<file path="config.mk">
export PLATFORM = asap7
export DESIGN_NAME = xrv_dbus_axil
export DESIGN_NICKNAME = d
export VERILOG_FILES = /design/src/rtl/xrv_dbus_axil.sv
export SDC_FILE = /design/constraint.sdc
export NUM_CORES = 1
export LEC_CHECK = 0
export ABC_AREA = 1
export BUFFER_PORTS_ARGS = -buffer_cell BUFx2_ASAP7_75t_R
export CAP_MARGIN = 20
export CORE_MARGIN = 0.5
export CORE_UTILIZATION = 53
export CORNER = WC
export CTS_CLUSTER_DIAMETER = 50
export DETAILED_ROUTE_END_ITERATION = 6
export GPL_TIMING_DRIVEN = 0
export HOLD_SLACK_MARGIN = 12.0
export PLACE_DENSITY = 0.82
export SLEW_MARGIN = 20
export SYNTH_ARGS = -nofsm -noshare
export SYNTH_HDL_FRONTEND = slang
export SYNTH_SLANG_ARGS = --single-unit
</file>
<file path="constraint.sdc">
# times in ps, capacitances in fF
create_clock -name clk -period 570 [get_ports clk]
set_clock_uncertainty 15 [all_clocks]
set_input_delay 114 -clock clk [delete_from_list [all_inputs] [get_ports clk]]
set_output_delay 114 -clock clk [all_outputs]
set_load 10 [all_outputs]
</file>
<file path="src/rtl/xrv_dbus_axil.sv">
// Core data-bus to AXI4-Lite master bridge: one outstanding load or store at a time,
// with a completion timeout that reports an error and then drains the abandoned bus transaction.
module xrv_dbus_axil #(
    parameter int unsigned TIMEOUT = 255
) (
    input  logic        clk,
    input  logic        rstb,
    input  logic [31:0] d_addr,
    input  logic        d_wr_req,
    input  logic [3:0]  d_be,
    input  logic [31:0] d_wr_data,
    output logic        d_wr_ready,
    input  logic        d_rd_req,
    output logic        d_rd_ready,
    output logic [31:0] d_rd_data,
    output logic [31:0] m_awaddr,
    output logic        m_awvalid,
    input  logic        m_awready,
    output logic [31:0] m_wdata,
    output logic [3:0]  m_wstrb,
    output logic        m_wvalid,
    input  logic        m_wready,
    input  logic [1:0]  m_bresp,
    input  logic        m_bvalid,
    output logic        m_bready,
    output logic [31:0] m_araddr,
    output logic        m_arvalid,
    input  logic        m_arready,
    input  logic [31:0] m_rdata,
    input  logic [1:0]  m_rresp,
    input  logic        m_rvalid,
    output logic        m_rready,
    output logic        bus_err
);

    localparam int CNT_W = (TIMEOUT > 0) ? $clog2(TIMEOUT + 1) : 1;

    typedef enum logic [2:0] {IDLE, WRITE, WRESP, READ, RDATA, ACK, DRAIN} state_t;

    state_t             state;
    logic               is_wr;
    logic               resp_owed;
    logic [CNT_W-1:0]   cnt;

    logic               aw_hs, w_hs, ar_hs, b_hs, r_hs;
    logic               aw_clear, w_clear;
    logic               busy, completing, tmo_hit;
    logic [CNT_W-1:0]   cnt_nxt;

    assign aw_hs    = m_awvalid & m_awready;
    assign w_hs     = m_wvalid & m_wready;
    assign ar_hs    = m_arvalid & m_arready;
    assign b_hs     = m_bvalid & m_bready;
    assign r_hs     = m_rvalid & m_rready;
    assign aw_clear = !m_awvalid || m_awready;
    assign w_clear  = !m_wvalid || m_wready;

    assign busy       = (state == WRITE) || (state == WRESP) || (state == READ) || (state == RDATA);
    assign completing = ((state == WRESP) && m_bvalid) || ((state == RDATA) && m_rvalid);
    assign cnt_nxt    = cnt + CNT_W'(1);
    assign tmo_hit    = (TIMEOUT != 0) && (cnt_nxt == CNT_W'(TIMEOUT));

    always_ff @(posedge clk or negedge rstb) begin
        if (!rstb) begin
            state      <= IDLE;
            is_wr      <= 1'b0;
            resp_owed  <= 1'b0;
            cnt        <= '0;
            d_wr_ready <= 1'b0;
            d_rd_ready <= 1'b0;
            d_rd_data  <= '0;
            bus_err    <= 1'b0;
            m_awaddr   <= '0;
            m_awvalid  <= 1'b0;
            m_wdata    <= '0;
            m_wstrb    <= '0;
            m_wvalid   <= 1'b0;
            m_bready   <= 1'b0;
            m_araddr   <= '0;
            m_arvalid  <= 1'b0;
            m_rready   <= 1'b0;
        end else begin
            d_wr_ready <= 1'b0;
            d_rd_ready <= 1'b0;
            bus_err    <= 1'b0;

            // Channel bookkeeping is state-independent so ACK and DRAIN retire handshakes too.
            if (aw_hs) m_awvalid <= 1'b0;
            if (w_hs)  m_wvalid  <= 1'b0;
            if (ar_hs) m_arvalid <= 1'b0;
            if (b_hs) begin
                m_bready  <= 1'b0;
                resp_owed <= 1'b0;
            end
            if (r_hs) begin
                m_rready  <= 1'b0;
                resp_owed <= 1'b0;
            end
            if (busy) cnt <= cnt_nxt;

            case (state)
                IDLE: begin
                    if (d_rd_req) begin
                        m_araddr  <= d_addr;
                        m_arvalid <= 1'b1;
                        is_wr     <= 1'b0;
                        resp_owed <= 1'b1;
                        cnt       <= '0;
                        state     <= READ;
                    end else if (d_wr_req) begin
                        m_awaddr  <= d_addr;
                        m_wdata   <= d_wr_data;
                        m_wstrb   <= d_be;
                        m_awvalid <= 1'b1;
                        m_wvalid  <= 1'b1;
                        is_wr     <= 1'b1;
                        resp_owed <= 1'b1;
                        cnt       <= '0;
                        state     <= WRITE;
                    end
                end
                WRITE: begin
                    if (aw_clear && w_clear) begin
                        m_bready <= 1'b1;
                        state    <= WRESP;
                    end
                end
                WRESP: begin
                    if (m_bvalid) begin
                        d_wr_ready <= 1'b1;
                        bus_err    <= (m_bresp != 2'b00);
                        state      <= ACK;
                    end
                end
                READ: begin
                    if (ar_hs) begin
                        m_rready <= 1'b1;
                        state    <= RDATA;
                    end
                end
                RDATA: begin
                    if (m_rvalid) begin
                        d_rd_data  <= (m_rresp == 2'b00) ? m_rdata : 32'h0;
                        bus_err    <= (m_rresp != 2'b00);
                        d_rd_ready <= 1'b1;
                        state      <= ACK;
                    end
                end
                ACK: begin
                    state <= resp_owed ? DRAIN : IDLE;
                end
                DRAIN: begin
                    if (!resp_owed) begin
                        state <= IDLE;
                    end else if (is_wr) begin
                        if (aw_clear && w_clear && !b_hs) m_bready <= 1'b1;
                    end else begin
                        if ((!m_arvalid || m_arready) && !r_hs) m_rready <= 1'b1;
                    end
                end
                default: state <= IDLE;
            endcase

            // Timeout overrides any address/data-phase transition; a response arriving now still wins.
            if (busy && tmo_hit && !completing) begin
                state      <= ACK;
                bus_err    <= 1'b1;
                d_wr_ready <= is_wr;
                d_rd_ready <= !is_wr;
                if (!is_wr) d_rd_data <= 32'h0;
            end
        end
    end

endmodule

</file>
==> impl_metrics.env, run 1 <==
export IMPL_status="completed"
export IMPL_grt_usage_pct=12.6
export IMPL_fin_crit_sh_pct=82.3
export IMPL_num_rows=53
export IMPL_synth_top_area_cell="DFFASRHQNx1"
export IMPL_seq_area_frac_synth_pct=52.5
export IMPL_crit_type="reg2reg"
export IMPL_clkLatencyLatePin_ps=125
export IMPL_htreeDepth=4
export IMPL_pwr_share_comb_pct=59.4
export IMPL_cp_required_ps=643
export IMPL_end_kind="register"
export IMPL_hp_class="in2reg"
export IMPL_synth_commonest_cells="INVx1, DFFASRHQNx1, AO21x1, NOR2x1, OAI21x1"
export IMPL_p_sw_share_pct=51.7
export IMPL_max_cap_viol_count=0
export IMPL_p_int_mw=0.858
export IMPL_final_max_slew_viol_count=0
export IMPL_async_reset_ff_share_pct=100
export IMPL_syn_inst=774
export IMPL_max_slew_margin_pct=68.2
export IMPL_numCtsBuffers=17
export IMPL_yosysWarnings=1
export IMPL_core_area_um2=206
export IMPL_p_seq_share_pct=27.8
export IMPL_drc=0
export IMPL_clk_pin_slew_ps=25
export IMPL_area_growth_pct=36.9
export IMPL_synth_area_leaders="DFFASRHQNx1, AO21x1, NOR2x1, INVx1, OAI21x1"
export IMPL_cts_sinks=153
export IMPL_powerDensity_nw_per_um2=11800
export IMPL_syn_cell_area_um2=110
export IMPL_final_util_pct=73.5
export IMPL_io_pins=253
export IMPL_worst_slew_pin_slew_ps=102
export IMPL_clock_path_buffers=2
export IMPL_io_buffers=251
export IMPL_timing_fmax_ghz=2.13
export IMPL_arrival_ps=543
export IMPL_nets=1386
export IMPL_avgSynthCellArea_um2=0.143
export IMPL_vias=8611
export IMPL_vdd_ir_drop_max_mv=3.69
export IMPL_grt_pass1_vias=8227
export IMPL_finalPower_mw=1.78
export IMPL_p_switching_mw=0.918
export IMPL_path_max_fanout=10
export IMPL_synth_most_common_cell="INVx1"
export IMPL_diodes=0
export IMPL_die_x_um=15.4
export IMPL_cts_tree="built"
export IMPL_totalWireLength_um=2450
export IMPL_finalSetupViolations=0
export IMPL_place_gp_congestion=0.569
export IMPL_synth_distinct_cells=30
export IMPL_die_height_um=15.4
export IMPL_rsz0062_at_grt="no"
export IMPL_fin_crit_ps=469
export IMPL_grt_ovfl_total=0
export IMPL_grt_pass1_wl_um=3910
export IMPL_power_share_clock_pct=12.8
export IMPL_fin_area_um2=151
export IMPL_drtPass1Iterations=4
export IMPL_synth_ff_type="DFFASRHQNx1"
export IMPL_ctsRootBufferMaster="BUFx4"
export IMPL_setup_worst_path_start_class="register"
export IMPL_synth_top_area_share_pct=52.5
export IMPL_ys_ff_latch=153
export IMPL_grt_max_degree=60
export IMPL_dieArea_um2=238
export IMPL_dp_hpwl_um=1780
export IMPL_drt_initial_drc_count=221
export IMPL_viasPerCell=6.19
export IMPL_drive_gt1_share_pct=33.1
export IMPL_p_leak_nw=1450
export IMPL_cts_resized_gates=0
export IMPL_ant_nets=0
export IMPL_initial_core_util_pct=53.7
export IMPL_hold_violations=0
export IMPL_place_area_um2=139
export IMPL_wl_per_cell_um=1.76
export IMPL_setup_tns_ps=0
==> cell type report <==
type                       count  area, um2
multi-input combinational    409       40.4
inverter                     166       7.32
buffer                        45       4.62
clock inverter                14       2.43
clock buffer                  18       3.54
tap                          106       3.09
fill                        1010       54.4
timing repair buffer         328       25.0
sequential                   153       58.0
tie                          153       6.69
==> sequential cells by signal, summed over array words and instances (netlist names) <==
| register | flops |
|---|---|
| d_rd_ready | 1 |
| m_arvalid | 1 |
| bus_err | 1 |
| cnt | 8 |
| m_bready | 1 |
| d_wr_ready | 1 |
| m_wdata | 32 |
| m_araddr | 32 |
| m_awvalid | 1 |
| d_rd_data | 32 |
| m_rready | 1 |
| is_wr | 1 |
| m_wvalid | 1 |
| m_wstrb | 4 |
| resp_owed | 1 |
| state | 3 |
| m_awaddr | 32 |
==> placed cells by master, fill, tap and decap left out, types with 4 or more instances in the layout <==
cell type,Yosys,final
AO21x1,143,143
NOR2x1,92,92
BUFx2,29,352
BUFx12f,4,4
NAND3x1,13,13
DFFASRHQNx1,153,153
INVx1,162,162
AOI21x1,40,40
OR3x1,5,5
BUFx10,0,18
BUFx3,4,4
AND3x1,38,38
OAI21x1,42,42
INVx2,4,4
NAND2x1,15,15
TIEHIx1,1,153
BUFx6f,6,6
==> critical path, cell delays in order (launching register included) <==
cell and delay, ps:
DFFASRHQNx1 115, NOR2x1 58, NAND2x1 27, NOR2x1 34
NAND3x1 21, NAND2x1 40, NOR3x2 54, BUFx12f 45
AOI21x1 19
==> layer usage <==
metal  routed length, um  global-route usage, %  share of wire, %  up-vias
M5                   101                   3.84               4.1        0
M1                     -                      -                 -     3260
M7                     0                      0                 0        -
M4                   328                   4.42                13      161
M3                  1200                   25.2                49      696
M2                   811                   28.8                33     4494
M6                     0                      0                 0        0
==> per-stage QoR <==
step                      std cells  hold WS (ps)  setup WS (ps)
final                          1392          19.4            101
after global routing           1392          13.2           91.9
after CTS                      1390          15.0            105
after detailed placement       1285          73.7            104
after global placement         1283          71.8          -32.0
after floorplan                 926          69.0            121
==> logic make-up after synthesis <==
logic type             after synthesis  share of synthesized area (%)
AND/OR/NAND/NOR                    175                           15.5
XOR/XNOR                             3                          0.436
buffers and inverters              211                           10.8
AO/OA/AOI/OAI                      231                           20.7
other                                1                         0.0396
flip-flops                         153                           52.5
==> repair_timing <==
action,CTS,global route
hold buffers,73,0
setup buffers,0,0
hold endpoints to repair,105,0
==> worst paths after layout <==
check                           cells past startpoint  slack, ps                start                        to
worst min-delay path                                3         19            m_awready       m_awvalid$_DFF_PN0_
worst max-delay path                                8        101     cnt[3]$_DFF_PN0_    d_rd_data[8]$_DFF_PN0_
max in group asynchronous                           5        380                 rstb  m_awaddr[16]$_DFFE_PN0P_
min in group asynchronous                           3         27                 rstb          cnt[4]$_DFF_PN0_
worst max register to register                      8        101     cnt[3]$_DFF_PN0_    d_rd_data[8]$_DFF_PN0_
worst min register to register                      1         73  m_arvalid$_DFF_PN0_       m_arvalid$_DFF_PN0_
==> power groups by stage <==
stage	combinational, mW	clock [mW]	sequential, mW
after floorplan	0.857	0	0.490
after global placement	1.04	0	0.498
after detailed placement	1.05	0	0.499
after CTS	1.05	0.229	0.495
after global routing	1.09	0.237	0.501
final	1.06	0.227	0.495
Power figures use the tool's default switching activity.
==> run 2, diff against run 1 <==
--- a/config.mk
+++ b/config.mk
@@ -9,13 +9,13 @@
 export BUFFER_PORTS_ARGS = -buffer_cell BUFx2_ASAP7_75t_R
 export CAP_MARGIN = 20
 export CORE_MARGIN = 0.5
-export CORE_UTILIZATION = 53
+export CORE_UTILIZATION = 48
 export CORNER = WC
 export CTS_CLUSTER_DIAMETER = 50
 export DETAILED_ROUTE_END_ITERATION = 6
 export GPL_TIMING_DRIVEN = 0
 export HOLD_SLACK_MARGIN = 12.0
-export PLACE_DENSITY = 0.82
+export PLACE_DENSITY = 0.78
 export SLEW_MARGIN = 20
 export SYNTH_ARGS = -nofsm -noshare
 export SYNTH_HDL_FRONTEND = slang
==> constraint.sdc (replaced) <==
# times in ps, capacitances in fF
create_clock -name clk -period 400 [get_ports clk]
set_clock_uncertainty 15 [all_clocks]
set_input_delay 80 -clock clk [delete_from_list [all_inputs] [get_ports clk]]
set_output_delay 80 -clock clk [all_outputs]
set_load 10 [all_outputs]
==> run 2 against run 1 <==
Flip-flop and latch count unchanged. Die area up 9.7%. Sequential power up 42%. Maximum frequency up 8.9%. The run now ends with setup timing unresolved. Utilization up 7.8 points. Via count up 22%. Non-clock buffer count up 257. Clock power up 47%. Combinational power up 85%.
==> impl_metrics.env, run 2 (synthesized netlist as in run 1, its figures left out) <==
export IMPL_crit_type="reg2reg"
export IMPL_multi_input_area_um2=44.9
export IMPL_io_buffers=251
export IMPL_grt_ovfl_total=0
export IMPL_final_max_slew_viol_count=0
export IMPL_core_area_um2=229
export IMPL_fin_crit_sh_pct=108
export IMPL_diodes=0
export IMPL_ctsRootBufferMaster="BUFx4"
export IMPL_grtUsagem2_pct=29.3
export IMPL_drt_initial_drc_count=255
export IMPL_totalWireLength_um=3360
export IMPL_drive_gt1_share_pct=49.4
export IMPL_path_max_fanout=10
export IMPL_htreeDepth=4
export IMPL_numCtsBuffers=17
export IMPL_arrival_ps=507
export IMPL_powerDensity_nw_per_um2=16100
export IMPL_place_area_um2=140
export IMPL_end_kind="register"
export IMPL_viasPerCell=6.34
export IMPL_grt_most_used_layer="M2"
export IMPL_worst_slew_pin_slew_ps=136
export IMPL_vdd_ir_drop_max_mv=7.94
export IMPL_rsz0062_at_grt="yes"
export IMPL_grt_pass1_vias=9198
export IMPL_setup_ws_ps=-31.0
export IMPL_fin_area_um2=186
export IMPL_clkLatencyLatePin_ps=126
export IMPL_m3_usage_pct=27.0
export IMPL_grt_pass1_wl_um=4420
export IMPL_status="complete, but fails checks"
export IMPL_setup_tns_ps=-1133
export IMPL_seqCellArea_um2=58.0
export IMPL_nFillCells=873
export IMPL_setup_worst_path_start_class="register"
export IMPL_max_cap_viol_count=0
export IMPL_die_x_um=16.2
export IMPL_timing_fmax_ghz=2.32
export IMPL_place_gp_congestion=0.549
export IMPL_violations="setup timing"
export IMPL_fin_crit_ps=431
export IMPL_dieArea_um2=261
export IMPL_hold_violations=0
export IMPL_grt_usage_pct=13.0
export IMPL_num_rows=56
export IMPL_grt_max_degree=60
export IMPL_r2r_worst_path_cells=9
export IMPL_finalSetupViolations=97
export IMPL_clock_path_buffers=2
export IMPL_area_growth_pct=68.4
export IMPL_clk_pin_slew_ps=26
export IMPL_nets=1643
export IMPL_io_pins=253
export IMPL_final_common_cell="BUFx2"
export IMPL_cp_required_ps=477
export IMPL_drc=0
export IMPL_max_slew_margin_pct=57.6
export IMPL_initial_core_util_pct=48.3
export IMPL_cts_tree="built"
export IMPL_final_util_pct=81.3
export IMPL_die_height_um=16.2
export IMPL_vias=10492
export IMPL_wl_per_cell_um=2.03
export IMPL_drtPass1Iterations=4
export IMPL_hold_path_depth=5
export IMPL_most_common_layout_cells="BUFx2, INVx1, DFFASRHQNx1, TIEHIx1, AO21x1"
export IMPL_cts_sinks=153
export IMPL_hp_class="in2reg"
export IMPL_ant_nets=0
export IMPL_p_leak_nw=2230
export IMPL_finalPower_mw=3.00
export IMPL_gr_usage_m4_pct=4.14
export IMPL_dp_hpwl_um=1750
==> run 2: area by class of cell <==
class,count,area share [%]
tie cells,153,3.60
repair buffers,586,27.8
clock buffers,18,1.92
multi-input cells,409,24.2
clock inverters,14,1.52
flip-flops and latches,153,31.2
plain buffers,44,3.99
inverters,166,4.03
well taps,112,1.76
==> run 2: path summary, 6_finish.rpt <==
path	endpoint	start	slack (ps)
setup / recovery	d_rd_data[17]$_DFF_PN0_	state[1]$_DFFE_PN0P_	-31
hold / removal	state[2]$_DFFE_PN0P_	m_bvalid	16
setup reg to reg	d_rd_data[17]$_DFF_PN0_	state[1]$_DFFE_PN0P_	-31
hold reg to reg	d_rd_data[18]$_DFF_PN0_	d_rd_data[18]$_DFF_PN0_	86
max in group asynchronous	m_araddr[19]$_DFFE_PN0P_	rstb	269
min in group asynchronous	state[2]$_DFFE_PN0P_	rstb	35
==> run 2: timing repair <==
item	CTS	global route
hold buffers	186	23
pin swaps	13	6
setup endpoints to repair	243	258
hold endpoints to repair	179	25
gates cloned	6	9
setup buffers	39	73
==> run 2: per-stage QoR <==
stage / setup slack, ps / hold slack (ps) / instances
floorplan: -25.6 / 36.8 / 926
global placement: -173 / 76.3 / 1289
detailed placement: -67.7 / 78.3 / 1291
CTS: -31.5 / 12.0 / 1552
global route: -47.0 / 10.7 / 1655
finish: -31.0 / 16.1 / 1655
==> run 2: power breakdown <==
part	switching (mW)	leakage [nW]	internal, mW
logic	1.20	1770	0.760
clock network	0.167	101	0.166
registers	0.0931	358	0.607
total	1.46	2230	1.53
==> run 2: critical path: stages, from the launching register on <==
cell	delay (ps)
DFFASRHQNx1	89
BUFx12	43
NAND2x2	18
OR3x1	49
BUFx6f	36
NAND3x2	27
NOR3x2	29
BUFx6f	37
BUFx12f	31
AOI21x1	18
==> run 2: metal layers <==
metal | routed length (um) | share of wire (%)
M7 | 0 | 0
M6 | 0 | 0
M5 | 143 | 4.3
M4 | 427 | 13
M3 | 1810 | 54
M2 | 982 | 29
==> run 3, diff against run 2 <==
--- a/config.mk
+++ b/config.mk
@@ -8,7 +8,7 @@
 export ABC_AREA = 1
 export BUFFER_PORTS_ARGS = -buffer_cell BUFx2_ASAP7_75t_R
 export CAP_MARGIN = 20
-export CORE_MARGIN = 0.5
+export CORE_MARGIN = 2
 export CORE_UTILIZATION = 48
 export CORNER = WC
 export CTS_CLUSTER_DIAMETER = 50
==> run 3 against run 2 <==
The run still ends with setup timing unresolved. Utilization down 1.4 points. Sequential share of layout area up 1.2 points. Die area up 41%. Total power down 2.5%. Clock-buffer cell count unchanged. Global-route usage down 2.9 points. Wire length up 2.1%. Register-to-register slack worse by 12 ps. Setup slack worse by 12 ps. Hold slack worse by 0.21 ps. Critical path depth unchanged.
==> impl_metrics.env, run 3 (synthesized netlist as in run 1, its figures left out) <==
export IMPL_status="complete, but fails checks"
export IMPL_violations="setup timing"
export IMPL_max_slew_margin_pct=67.1
export IMPL_grt_ovfl_total=0
export IMPL_arrival_ps=520
export IMPL_crit_type="reg2reg"
export IMPL_final_common_cell="BUFx2"
export IMPL_grt_pass1_wl_um=4760
export IMPL_ctsRootBufferMaster="BUFx4"
export IMPL_fin_cells=1624
export IMPL_vias=10093
export IMPL_fin_area_um2=179
export IMPL_hp_class="in2async"
export IMPL_max_cap_viol_count=0
export IMPL_viasPerCell=6.21
export IMPL_r2r_start="state[1]$_DFFE_PN0P_"
export IMPL_totalWireLength_um=3430
export IMPL_nets=1614
export IMPL_p_leak_nw=2030
export IMPL_finalSetupViolations=141
export IMPL_clkLatencyLatePin_ps=125
export IMPL_drive_gt1_share_pct=45.1
export IMPL_final_max_slew_viol_count=0
export IMPL_end_kind="register"
export IMPL_die_height_um=19.2
export IMPL_place_area_um2=140
export IMPL_diodes=0
export IMPL_critPathCapture="m_awaddr[8]$_DFFE_PN0P_"
export IMPL_place_gp_congestion=0.557
export IMPL_initial_core_util_pct=49.4
export IMPL_io_buffers=251
export IMPL_cts_sinks=153
export IMPL_r2r_worst_path_cells=9
export IMPL_dp_cells=1289
export IMPL_num_rows=55
export IMPL_most_common_layout_cells="BUFx2, DFFASRHQNx1, TIEHIx1"
export IMPL_clk_pin_slew_ps=25
export IMPL_setup_tns_ps=-3992
export IMPL_die_x_um=19.2
export IMPL_vdd_ir_drop_max_mv=6.40
export IMPL_numCtsBuffers=17
export IMPL_area_growth_pct=62.1
export IMPL_grt_usage_pct=10.1
export IMPL_fin_crit_ps=443
export IMPL_wl_per_cell_um=2.11
export IMPL_finalPower_mw=2.92
export IMPL_grt_pass1_vias=9002
export IMPL_path_max_fanout=10
export IMPL_worst_slew_pin_slew_ps=105
export IMPL_drt_initial_drc_count=245
export IMPL_rr_endpoint="m_awaddr[8]$_DFFE_PN0P_"
export IMPL_htreeDepth=4
export IMPL_dp_hpwl_um=2170
export IMPL_hold_violations=0
export IMPL_fin_crit_sh_pct=111
export IMPL_grt_max_degree=59
export IMPL_drtPass1Iterations=4
export IMPL_timing_fmax_ghz=2.26
export IMPL_setup_ws_ps=-42.8
export IMPL_ant_nets=0
export IMPL_startpoint="state[1]$_DFFE_PN0P_"
export IMPL_core_area_um2=224
export IMPL_drc=0
export IMPL_rsz0062_at_grt="yes"
export IMPL_powerDensity_nw_per_um2=16300
export IMPL_r2r_setup_slack_ps=-43
export IMPL_setup_worst_path_start_class="register"
export IMPL_cts_tree="built"
export IMPL_clock_path_buffers=2
export IMPL_cp_required_ps=477
export IMPL_dieArea_um2=367
export IMPL_io_pins=253
[run 3: cell count changes in the layout (fill, tap and decap cells not counted), moves of 3 or more]
cell	delta
NOR2x2	-51
BUFx6f	+5
BUFx12f	-12
BUFx4f	+17
INVx1	-3
BUFx2	-7
INVx3	-3
BUFx3	-31
INVx2	+4
NOR2x1	+51
[run 3: metal layers]
layer / track usage, % / routed length (um)
M2: 21.1 / 1090
M4: 4.67 / 447
M5: 3.27 / 178
M7: 0 / 0
M6: 0 / 0
M3: 20.4 / 1720
[run 3: timing repair]
item | in CTS | in global routing
setup endpoints to repair | 257 | 275
hold endpoints to repair | 178 | 21
pin swaps | 8 | 8
gates cloned | 3 | 1
hold buffers | 187 | 21
setup buffers | 33 | 59
[run 3: worst min-delay path by stage]
stage | start | endpoint
global placement | m_arvalid$_DFF_PN0_ | m_arvalid$_DFF_PN0_
CTS | d_addr[10] | m_araddr[10]$_DFFE_PN0P_
floorplan | rstb | bus_err$_DFF_PN0_
detailed placement | m_arvalid$_DFF_PN0_ | m_arvalid$_DFF_PN0_
finish | rstb | d_rd_data[24]$_DFF_PN0_
global route | d_wr_data[8] | m_wdata[8]$_DFFE_PN0P_
[run 3: cell type report]
type / instances / area, um2
buffer: 44 / 6.01
clock buffer: 18 / 3.57
clock inverter: 14 / 2.64
fill: 864 / 44.8
inverter: 166 / 7.54
multi-input combinational: 409 / 41.9
sequential: 153 / 58.0
tap: 110 / 3.21
tie: 153 / 6.69
timing repair buffer: 557 / 49.4
[run 3: report_power, final]
group / internal [mW] / switching, mW / total [mW]
logic: 0.719 / 1.18 / 1.90
registers: 0.607 / 0.0877 / 0.695
clock network: 0.166 / 0.165 / 0.331
total: 1.49 / 1.43 / 2.92
[run 3: critical path, stage by stage, from the launching register on]
cell and delay (ps):
DFFASRHQNx1 97, BUFx12 50, BUFx12f 27, NAND3x2 24, INVx3 25, AND3x4 48
BUFx6f 36, BUFx12f 32, NOR2x1 20, AO21x1 31
[run 3: metrics by stage]
stage	worst slack, ps	utilization [%]	hold WS [ps]
final	-42.8	80.0	15.9
after global routing	-50.8	80.0	12.1
after CTS	-33.2	74.8	12.1
after detailed placement	-57.3	62.4	80.1
after global placement	-178	62.0	76.3
after floorplan	-25.6	-	36.8
